**config.mk**
```make
export PLATFORM = ihp-sg13g2
export DESIGN_NAME = pipe_hazard_ctrl
export DESIGN_NICKNAME = d
export VERILOG_FILES = /design/src/rtl/pipe_ctrl_pkg.sv /design/src/rtl/fwd_unit.sv /design/src/rtl/pipe_hazard_ctrl.sv
export SDC_FILE = /design/constraint.sdc
export NUM_CORES = 1
export LEC_CHECK = 0
export BUFFER_PORTS_ARGS = -buffer_cell sg13g2_buf_2
export CAP_MARGIN = 20
export CELL_PAD_IN_SITES_DETAIL_PLACEMENT = 1
export CELL_PAD_IN_SITES_GLOBAL_PLACEMENT = 2
export CORE_MARGIN = 20
export CORE_UTILIZATION = 24
export DETAILED_ROUTE_END_ITERATION = 12
export PLACE_DENSITY_LB_ADDON = 0.1
export SYNTH_ARGS = -nofsm -noshare
export SYNTH_HDL_FRONTEND = slang
export SYNTH_SLANG_ARGS = --single-unit
```
**constraint.sdc**
```tcl
create_clock -name clk -period 1.2 [get_ports clk]
set_clock_uncertainty 0.05 [all_clocks]
set_input_delay 0.18 -clock clk [delete_from_list [all_inputs] [get_ports clk]]
set_output_delay 0.18 -clock clk [all_outputs]
set_load 0.005 [all_outputs]
```
**src/rtl/pipe_ctrl_pkg.sv**
```systemverilog
// pipe_ctrl_pkg: shared state/forward-select types and default zero register for the pipeline sequencer
package pipe_ctrl_pkg;
  typedef enum logic {RUN, WAIT} state_t;
  typedef enum logic [1:0] {FWD_RF = 2'b00, FWD_EXMEM = 2'b01, FWD_MEMWB = 2'b10} fwd_sel_t;
  localparam int ZERO_REG = 31;
endpackage

```
**src/rtl/fwd_unit.sv**
```systemverilog
// fwd_unit: combinational ALU operand forwarding selects for both EX operands
module fwd_unit #(
  parameter int REG_W = 5,
  parameter int ZERO_REG = 31
)(
  input  logic [REG_W-1:0] ex_ra,
  input  logic [REG_W-1:0] ex_rb,
  input  logic [REG_W-1:0] mem_rw,
  input  logic             mem_regwrite,
  input  logic [REG_W-1:0] wb_rw,
  input  logic             wb_regwrite,
  output logic [1:0]       fwd_a,
  output logic [1:0]       fwd_b
);
  import pipe_ctrl_pkg::*;
  localparam logic [REG_W-1:0] ZR = REG_W'(ZERO_REG);
  function automatic fwd_sel_t sel(input logic [REG_W-1:0] src);
    return (mem_regwrite && mem_rw != ZR && mem_rw == src) ? FWD_EXMEM :
           (wb_regwrite && wb_rw != ZR && wb_rw == src) ? FWD_MEMWB : FWD_RF;
  endfunction
  // EX/MEM result is newer than MEM/WB, so it is checked first
  always_comb begin
    fwd_a = sel(ex_ra);
    fwd_b = sel(ex_rb);
  end
endmodule

```
**src/rtl/pipe_hazard_ctrl.sv**
```systemverilog
// pipe_hazard_ctrl: five-stage pipeline stall/flush/forward sequencer with dmem wait FSM; PIPE_HAZARD_PERF_EN adds perf counters
module pipe_hazard_ctrl #(
  parameter int REG_W = 5,
  parameter int ZERO_REG = pipe_ctrl_pkg::ZERO_REG,
  parameter int MAX_WAIT = 16,
  parameter int CNT_W = 32
)(
  input  logic             clk,
  input  logic             reset,
  input  logic [REG_W-1:0] id_ra,
  input  logic [REG_W-1:0] id_rb,
  input  logic             id_uses_rb,
  input  logic [REG_W-1:0] ex_rw,
  input  logic             ex_memread,
  input  logic             ex_regwrite,
  input  logic [REG_W-1:0] ex_ra,
  input  logic [REG_W-1:0] ex_rb,
  input  logic [REG_W-1:0] mem_rw,
  input  logic             mem_regwrite,
  input  logic             mem_memread,
  input  logic             mem_memwrite,
  input  logic [REG_W-1:0] wb_rw,
  input  logic             wb_regwrite,
  input  logic             br_taken,
  input  logic             dmem_ready,
  output logic             dmem_req,
  output logic             pc_we,
  output logic             if_id_we,
  output logic             id_ex_we,
  output logic             ex_mem_we,
  output logic             mem_wb_we,
  output logic             pc_sel_br,
  output logic             if_id_flush,
  output logic             id_ex_flush,
  output logic             ex_mem_flush,
  output logic [1:0]       fwd_a,
  output logic [1:0]       fwd_b,
  output logic             dmem_timeout
`ifdef PIPE_HAZARD_PERF_EN
  ,
  output logic [CNT_W-1:0] perf_stall_cnt,
  output logic [CNT_W-1:0] perf_flush_cnt,
  output logic [CNT_W-1:0] perf_wait_cnt
`endif
);
  import pipe_ctrl_pkg::*;
  localparam int CW = $clog2(MAX_WAIT + 1);
  localparam logic [REG_W-1:0] ZR = REG_W'(ZERO_REG);
  localparam logic [CW-1:0] MAX_C = CW'(MAX_WAIT);
  state_t state;
  logic [CW-1:0] cnt;
  logic load_use, to_hit, frz, run, br, stall;
  logic [1:0] fa, fb;
  logic unused_ex_regwrite;
  // ex_regwrite is part of the ID/EX bundle but load-use only needs ex_memread
  assign unused_ex_regwrite = ex_regwrite;
  fwd_unit #(.REG_W(REG_W), .ZERO_REG(ZERO_REG)) u_fwd (
    .ex_ra(ex_ra), .ex_rb(ex_rb), .mem_rw(mem_rw), .mem_regwrite(mem_regwrite),
    .wb_rw(wb_rw), .wb_regwrite(wb_regwrite), .fwd_a(fa), .fwd_b(fb)
  );
  // priority: memory freeze, timeout release, branch flush, load-use bubble, free run
  always_comb begin
    dmem_req = (mem_memread | mem_memwrite) & ~reset;
    load_use = ex_memread & (ex_rw != ZR) & ((ex_rw == id_ra) | (id_uses_rb & (ex_rw == id_rb)));
    to_hit = (state == WAIT) & ~dmem_ready & (cnt == MAX_C);
    frz = ~reset & ((state == RUN) ? dmem_req & ~dmem_ready : ~dmem_ready & ~to_hit);
    run = ~reset & ~frz & ~to_hit;
    br = run & br_taken;
    stall = run & ~br_taken & load_use;
    pc_we = ~reset & ~frz & ~stall;
    if_id_we = pc_we;
    id_ex_we = ~reset & ~frz;
    ex_mem_we = id_ex_we;
    mem_wb_we = id_ex_we;
    pc_sel_br = br;
    if_id_flush = br;
    id_ex_flush = br | stall;
    ex_mem_flush = br;
    fwd_a = reset ? FWD_RF : fa;
    fwd_b = reset ? FWD_RF : fb;
  end
  // wait FSM: counter starts at 1 on the freezing cycle and forces release at MAX_WAIT
  always_ff @(posedge clk) begin
    if (reset) begin
      state <= RUN;
      cnt <= '0;
      dmem_timeout <= 1'b0;
    end else if (state == RUN) begin
      if (dmem_req & ~dmem_ready) begin
        state <= WAIT;
        cnt <= CW'(1);
      end
    end else if (dmem_ready | to_hit) begin
      state <= RUN;
      cnt <= '0;
      dmem_timeout <= dmem_timeout | to_hit;
    end else
      cnt <= (cnt == MAX_C) ? cnt : cnt + CW'(1);
  end
`ifdef PIPE_HAZARD_PERF_EN
  // free-running event counters, wrapping naturally
  always_ff @(posedge clk) begin
    if (reset) begin
      perf_stall_cnt <= '0;
      perf_flush_cnt <= '0;
      perf_wait_cnt <= '0;
    end else begin
      perf_stall_cnt <= perf_stall_cnt + CNT_W'(stall);
      perf_flush_cnt <= perf_flush_cnt + CNT_W'(br);
      perf_wait_cnt <= perf_wait_cnt + CNT_W'(state == WAIT);
    end
  end
`endif
endmodule
```
==> results of run 1 <==
-- state kept, by name, summed over array words and instances (netlist names) --
name          count
cnt               5
dmem_timeout      1
state             1
-- cell usage in the layout, fill, tap and decap left out, drive strengths merged --
cell type  Yosys  routed
nand2          3       3
a21oi          3       3
nand2b         1       1
a22oi          3       3
nor2b          2       2
a21o           1       1
or2            2       2
nor2          16      16
buf            7      77
a221oi         1       1
nand4          4       4
nor3           5       5
tiehi          1       7
xor2          22      22
nand3          4       4
dfrbpq         7       7
and4           2       2
xnor2         10      10
inv            6       7
o21ai          6       6
and2           5       5
nor4           9       9
-- critical path, cell delays in order (launching register included) --
cell and delay [ns]:
dfrbpq_2 0.19, nor4_2 0.14, and2_1 0.13, a21o_1 0.13
nor2_2 0.05, nor3_2 0.10, buf_2 0.10
-- repair_timing --
action,CTS,global route
setup buffers,1,2
setup endpoints to repair,6,9
gates cloned,0,0
pin swaps,3,10
hold endpoints to repair,0,0
gates resized for setup,5,13
-- report_power, final --
part	switching (W)	internal [W]	total, W
clock network	0.0000619	0.0000939	0.000156
logic	0.000103	0.000122	0.000225
registers	0.00000208	0.000322	0.000325
total	0.000167	0.000538	0.000705
-- cells by family (layout without fill, tap and decap cells) --
logic type      after synthesis  after routing  synth area share (%)
flops                         7              7                  22.4
buf+inv                      13             84                  5.56
compound gates               14             14                  9.22
simple gates                 53             53                  32.1
other cells                   1              7                 0.473
xor+xnor                     32             32                  30.3
-- metrics by stage --
step / total power (W) / instances / worst slack (ns) / TNS [ns]
after detailed placement: 0.000522 / 190 / 0.00822 / 0
after global routing: 0.000735 / 197 / -0.0820 / -0.488
after CTS: 0.000680 / 195 / -0.0451 / -0.0893
after global placement: 0.000517 / 190 / 0.0106 / 0
final: 0.000705 / 197 / -0.0238 / -0.0464
after floorplan: 0.000419 / 126 / 0.0908 / 0
-- path summary, 6_finish.rpt --
kind	slack (ns)	to	cells past startpoint
min reg2reg	0.25	dmem_timeout	2
max	-0.02	pc_we	6
max reg2reg	0.12	cnt[4]	6
min	0.16	state	2
-- metal layers --
metal | wire, um | vias up | GRT usage [%]
Metal1 | - | 561 | -
Metal2 | 2950 | 449 | 12.0
Metal3 | 2060 | 9 | 6.91
Metal4 | 70 | 0 | 0
Metal5 | 0 | - | 0
-- cell type report --
class	instances	area (um^2)	share of cell area, %
sequential	7	348	14.5
clock inverter	1	5.44	0.227
tie	7	50.8	2.11
clock buffer	3	43.5	1.81
timing repair buffer	74	748	31.1
inverter	6	32.7	1.36
multi-input combinational	99	1170	48.9
==> flow_summary.json, run 1 <==
{
  "path_max_fanout": 2,
  "slew_headroom_pct": 93.4,
  "maxCapViolations": 0,
  "cp.arrival_ns": 0.99,
  "critPathKind": "reg2out",
  "leakage_nw": 220,
  "ir_drop_v": 0.00229,
  "nets": 244,
  "finalCritPeriodShare_pct": 102,
  "synth.most_common_cell": "xor2_1",
  "post-route-drc-count": 0,
  "cts_made_buffers": 3,
  "critPathRequiredTime_ns": 0.97,
  "cts_root_buf": "buf_4",
  "ios": 61,
  "synthToLayoutAreaGrowth_pct": 56.7,
  "vias_per_cell": 5.17,
  "globalRoute.totalOverflow": 0,
  "r2r-start": "state",
  "initial_utilization_pct": 25.5,
  "rows": 20,
  "taps": 0,
  "design_area_um2": 2400,
  "ys_types": 24,
  "place_area_um2": 2150,
  "synth_area_um2": 1530,
  "die_area_um2": 14400,
  "power_density_nw_per_um2": 294,
  "insertion_delay_ns": 0.16,
  "avgSynthCellArea_um2": 12.8,
  "wl_per_cell_um": 25.8,
  "crit_path_start_kind": "flop",
  "dr.pass1.iters": 4,
  "clk_path_buf_depth": 2,
  "synth-seq-cells": 7,
  "violations": "setup timing",
  "initialDrtViolationCount": 34,
  "min_period_ns": 1.22,
  "end_kind": "primary output",
  "maxSlewViolCount": 0,
  "synth_top_area_share_pct": 22.4,
  "yosys_warnings": 1,
  "tightest_slew_ns": 0.165,
  "grt_pass1_vias": 1090,
  "seq_area_frac_synth_pct": 22.4,
  "grt_pass1_wl_um": 7140,
  "clk_pin_slew_ns": 0.04,
  "fanout_violations": 0,
  "max_freq_mhz": 817,
  "drive_gt1_share_pct": 38.6,
  "synth_commonest_cells": "xor2_1, nor2_1, xnor2_1",
  "hp-start": "dmem_ready",
  "ant_nets": 0,
  "synthTopCellsByArea": "dfrbpq_1, xor2_1, xnor2_1",
  "fill_cells": 466,
  "die_h_um": 120,
  "drt-total-wl_um": 5080,
  "grt_use_total_pct": 4.57,
  "crit_start": "cnt[0]",
  "design.core.area_um2": 6020,
  "die_x_um": 120,
  "gp_congestion": 0.593,
  "post-route-util_pct": 39.9,
  "hp-class": "in2reg",
  "synth_flop_cell": "dfrbpq_1",
  "holdBufCountCts": 0,
  "finalSetupViolCount": 2,
  "io_buffers": 59,
  "status": "complete, but fails checks",
  "hpwl_um": 4340,
  "antenna_found_initial": 0,
  "holdWs_ns": 0.162,
  "grt_max_degree": 9,
  "cts_htree_levels": 1,
  "cts_tree": "built",
  "antennaDiodeCount": 0,
  "rsz0062_at_grt": "yes",
  "hold_viol": 0,
  "worst_slack_ns": -0.0238,
  "vias": 1019,
  "syn_inst": 120,
  "cts.sinks": 7,
  "yosysTopAreaCell": "dfrbpq_1"
}
No activity file was read; power rests on OpenSTA's default activity.
==> run 2, diff against run 1 <==
- CORE_MARGIN: 20 -> 25
==> flow_summary.json, run 2 (synthesized netlist as in run 1, its figures left out) <==
{
  "dp_slack_ns": 0.00189,
  "initialDrtViolationCount": 33,
  "nets": 242,
  "antenna_found_initial": 0,
  "hold_viol": 0,
  "critPathKind": "reg2out",
  "crit_family": "simple AND/OR/NAND/NOR gates",
  "path_buf_inv": 1,
  "reg_top3": "cnt x5, dmem_timeout x1, state x1",
  "max_freq_mhz": 842,
  "hp-class": "reg2reg",
  "maxSlewViolCount": 0,
  "wl_metal4_um": 1,
  "cts_tree": "built",
  "grt_pass1_vias": 1173,
  "antennaDiodeCount": 0,
  "slew_headroom_pct": 92.8,
  "grt_pass1_wl_um": 8050,
  "design_area_um2": 2340,
  "final_cell_mix": "buf_2, xor2_1, nor2_1",
  "dr.pass1.iters": 4,
  "vias_per_cell": 5.24,
  "final_common_cell": "buf_2",
  "ios": 61,
  "largest_register": "cnt",
  "grt_max_degree": 9,
  "cp.arrival_ns": 0.96,
  "post-route-util_pct": 39.0,
  "cts.sinks": 7,
  "critPathRequiredTime_ns": 0.97,
  "clk_path_buf_depth": 2,
  "tightest_slew_ns": 0.181,
  "clk_pin_slew_ns": 0.04,
  "maxCapViolations": 0,
  "critical_path.cell_chain": "nor4_2 -> and2_1 -> a21o_1 -> nor2_2 -> nor3_2 -> buf_2",
  "power_density_nw_per_um2": 298,
  "min_period_ns": 1.19,
  "leakage_nw": 224,
  "wl_metal3_um": 2490,
  "holdBufCountCts": 0,
  "initial_utilization_pct": 25.6,
  "holdWs_ns": 0.240,
  "wl_metal2_um": 2870,
  "finalSetupViolCount": 0,
  "cts_root_buf": "buf_4",
  "ir_drop_v": 0.00354,
  "drive_gt1_share_pct": 40.0,
  "critPathMaxStageDelay_ns": 0.18,
  "hpwl_um": 4800,
  "wl_per_cell_um": 27.5,
  "grt_use_total_pct": 4.28,
  "fill_cells": 454,
  "cts_htree_levels": 1,
  "die_area_um2": 16900,
  "io_buffers": 59,
  "place_area_um2": 2150,
  "dpl.cell_count": 190,
  "synthToLayoutAreaGrowth_pct": 52.4,
  "rsz0062_at_grt": "yes",
  "fanout_violations": 0,
  "fin_cells": 195,
  "taps": 0,
  "gp_congestion": 0.526,
  "worst_slack_ns": 0.0117,
  "largest_reg_flops": 5,
  "slowest_stage": "dfrbpq_1",
  "die_h_um": 130,
  "finalCritPeriodShare_pct": 99.0,
  "die_x_um": 130,
  "cts_made_buffers": 3,
  "design.core.area_um2": 5990,
  "ant_nets": 0,
  "insertion_delay_ns": 0.16,
  "crit_path_start_kind": "flop",
  "rows": 20,
  "path_max_fanout": 2,
  "post-route-drc-count": 0,
  "drt-total-wl_um": 5360,
  "globalRoute.totalOverflow": 0,
  "vias": 1022,
  "status": "complete, no violations",
  "end_kind": "primary output"
}
==> run 2: cell count changes in the layout (fill, tap and decap cells not counted) <==
| cell | before | now |
|---|---|---|
| dfrbpq_2 | 3 | 1 |
| buf_16 | 2 | 0 |
| dfrbpq_1 | 4 | 6 |
| nor2b_2 | 0 | 1 |
| buf_1 | 14 | 12 |
| nor2_1 | 14 | 13 |
| nor2_2 | 2 | 3 |
| nor4_2 | 6 | 7 |
| nor3_2 | 2 | 3 |
| nor2b_1 | 2 | 1 |
| buf_2 | 56 | 58 |
| nor4_1 | 3 | 2 |
| nor3_1 | 3 | 2 |
==> run 2: repair_timing <==
item | 4_1_cts | 5_1_grt
resized for setup | 8 | 8
endpoints found under the setup margin | 6 | 11
pin swaps | 7 | 8
setup buffers | 1 | 1
==> run 2: path summary, 6_finish.rpt <==
| kind | start | slack (ns) | depth (start not counted) | endpoint |
|---|---|---|---|---|
| min reg2reg | dmem_timeout | 0.24 | 2 | dmem_timeout |
| min | dmem_timeout | 0.24 | 2 | dmem_timeout |
| max reg2reg | state | 0.15 | 6 | cnt[4] |
| max | cnt[0] | 0.01 | 6 | if_id_we |
==> run 2: worst reg2reg max path: stages (launching register included) <==
cell,delay [ns]
dfrbpq_1,0.19
buf_1,0.14
inv_1,0.09
nor2_1,0.12
nor2b_2,0.17
a221oi_1,0.09
nor2_1,0.06
==> run 2: area by class of cell <==
class | instances | area [um^2] | area share (%)
inverter | 6 | 32.7 | 1.40
clock inverter | 1 | 5.44 | 0.233
timing repair buffer | 72 | 660 | 28.3
clock buffer | 3 | 43.5 | 1.86
sequential | 7 | 345 | 14.8
tie | 7 | 50.8 | 2.17
multi-input combinational | 99 | 1200 | 51.3
==> run 2: metrics by stage <==
step / total power [W] / TNS (ns)
finish: 0.000695 / 0
global placement: 0.000518 / -0.0303
CTS: 0.000692 / -0.0122
global route: 0.000737 / -0.328
floorplan: 0.000419 / 0
detailed placement: 0.000523 / 0
==> run 2: metal layers <==
metal | track usage, % | vias up | part of all wire (%)
Metal5 | 0 | - | 0
Metal4 | 0 | 0 | 0.019
Metal3 | 7.17 | 2 | 46
Metal2 | 10.3 | 460 | 54
Metal1 | - | 560 | -
==> run 2: where the power goes <==
group | internal [W] | switching (W)
logic | 0.000111 | 0.000103
registers | 0.000321 | 0.00000186
clock network | 0.0000940 | 0.0000646
==> run 3, diff against run 2 <==
==> constraint.sdc (replaced) <==
create_clock -name clk -period 1.2 [get_ports clk]
set_clock_uncertainty 0.05 [all_clocks]
set_input_delay 0.12 -clock clk [delete_from_list [all_inputs] [get_ports clk]]
set_output_delay 0.12 -clock clk [all_outputs]
set_load 0.005 [all_outputs]
==> flow_summary.json, run 3 (synthesized netlist as in run 1, its figures left out) <==
{
  "slew_headroom_pct": 93.1,
  "die_x_um": 130,
  "end_kind": "primary output",
  "rows": 20,
  "drive_gt1_share_pct": 37.7,
  "final_common_cell": "buf_2",
  "ant_nets": 0,
  "grt_pass1_wl_um": 7610,
  "cts_made_buffers": 3,
  "insertion_delay_ns": 0.16,
  "dpl.cell_count": 185,
  "critPathKind": "reg2out",
  "dp_slack_ns": 0.0998,
  "rsz0062_at_grt": "yes",
  "holdBufCountCts": 0,
  "critPathRequiredTime_ns": 1.03,
  "cts.sinks": 7,
  "synthToLayoutAreaGrowth_pct": 44.5,
  "slowest_stage": "dfrbpq_2",
  "design.core.area_um2": 5990,
  "multi_input_area_um2": 1130,
  "tightest_slew_ns": 0.174,
  "crit_family": "simple AND/OR/NAND/NOR gates",
  "maxCapViolations": 0,
  "dr.pass1.iters": 4,
  "finalSetupViolCount": 0,
  "min_period_ns": 1.13,
  "globalRoute.totalOverflow": 0,
  "path_buf_inv": 1,
  "hold_viol": 0,
  "io_buffers": 59,
  "largest_register": "cnt",
  "place_area_um2": 2110,
  "clk_pin_slew_ns": 0.04,
  "reg2reg_depth": 6,
  "fanout_violations": 0,
  "max_freq_mhz": 886,
  "initial_utilization_pct": 25.6,
  "antennaDiodeCount": 0,
  "r2r_slack_ns": 0.20,
  "reg_top3": "cnt x5, dmem_timeout x1, state x1",
  "maxSlewViolCount": 0,
  "status": "complete, no violations",
  "grt_pass1_vias": 1091,
  "vias": 1017,
  "taps": 0,
  "area.sequential_um2": 348,
  "fin_cells": 191,
  "hpwl_um": 4700,
  "power_w": 0.000674,
  "leakage_nw": 224,
  "min_path_cells": 2,
  "ir_drop_v": 0.00252,
  "initialDrtViolationCount": 55,
  "vias_per_cell": 5.32,
  "wl_per_cell_um": 27.0,
  "cts_tree": "built",
  "grt_use_total_pct": 4.06,
  "hp-class": "in2reg",
  "cts_htree_levels": 1,
  "worst_slack_ns": 0.0711,
  "largest_reg_flops": 5,
  "grt_max_degree": 9,
  "nets": 238,
  "grt_busiest_layer": "Metal2",
  "die_h_um": 130,
  "cp.arrival_ns": 0.96,
  "worstHoldEndpoint": "state",
  "grt_use_metal2_pct": 9.66,
  "die_area_um2": 16900,
  "post-route-drc-count": 0,
  "clk_path_buf_depth": 2,
  "power_density_nw_per_um2": 304,
  "ios": 61,
  "cts_root_buf": "buf_4",
  "critical_path.cell_chain": "nor4_2 -> and2_1 -> a21o_1 -> nor2_2 -> nor3_2 -> buf_2",
  "timing.rr.end": "cnt[4]",
  "design_area_um2": 2220,
  "critPathMaxStageDelay_ns": 0.19,
  "metal4_usage_pct": 0,
  "hp-start": "dmem_ready",
  "crit_path_start_kind": "flop",
  "gp_congestion": 0.532,
  "post-route-util_pct": 37.0,
  "final_cell_mix": "buf_2, xor2_1, nor2_1",
  "finalCritPeriodShare_pct": 94.1,
  "antenna_found_initial": 0,
  "fill_cells": 491,
  "drt-total-wl_um": 5160,
  "use_metal3_pct": 6.86,
  "path_max_fanout": 2,
  "r2r-start": "cnt[2]"
}
run 3: changes by cell type in the layout (fill, tap and decap cells not counted):
cell      before  now
buf_1         12    9
dfrbpq_1       6    4
dfrbpq_2       1    3
nor3_2         3    2
nor2b_1        1    2
nor3_1         2    3
nor2b_2        1    0
buf_2         58   59
nor4_2         7    2
nor4_1         2    7
buf_8          2    0
run 3: worst max path at each step:
stage                     to  startpoint  slack, ns  cells after the start
finish                 pc_we      cnt[2]       0.07                      6
CTS                    pc_we       state      0.002                      5
floorplan              pc_we      cnt[0]       0.15                      6
detailed placement     pc_we    ex_rw[0]        0.1                      7
global route           pc_we      cnt[2]      -0.03                      6
global placement    if_id_we    ex_rw[0]       0.09                      7
run 3: cell type report:
type | instances | share of cell area, %
Clock buffer | 3 | 1.97
Clock inverter | 1 | 0.246
Inverter | 6 | 1.47
Multi-Input combinational cell | 99 | 51.2
Sequential cell | 7 | 15.7
Tie cell | 7 | 2.29
Timing Repair Buffer | 68 | 27.1
run 3: timing repair:
action | in CTS | in global routing
endpoints found under the setup margin | 6 | 6
cloned | 0 | 0
resized for setup | 4 | 5
pin swaps | 0 | 5
setup buffers | 0 | 2
run 3: routing by layer:
| metal | vias to the layer above | routed length (um) |
|---|---|---|
| Metal5 | - | 5 |
| Metal4 | 2 | 43 |
| Metal3 | 18 | 2370 |
| Metal2 | 445 | 2740 |
| Metal1 | 552 | - |
run 3: power by group:
part	internal [W]	switching (W)
logic	0.000102	0.0000943
registers	0.000322	0.00000247
clock network	0.0000938	0.0000597
run 3: through the flow:
step           TNS, ns  hold slack [ns]
3_5_place_dp         0            0.242
2_1_floorplan        0            0.128
3_3_place_gp         0            0.230
4_1_cts              0           0.0816
6_report             0           0.0945
5_1_grt         -0.107           0.0953
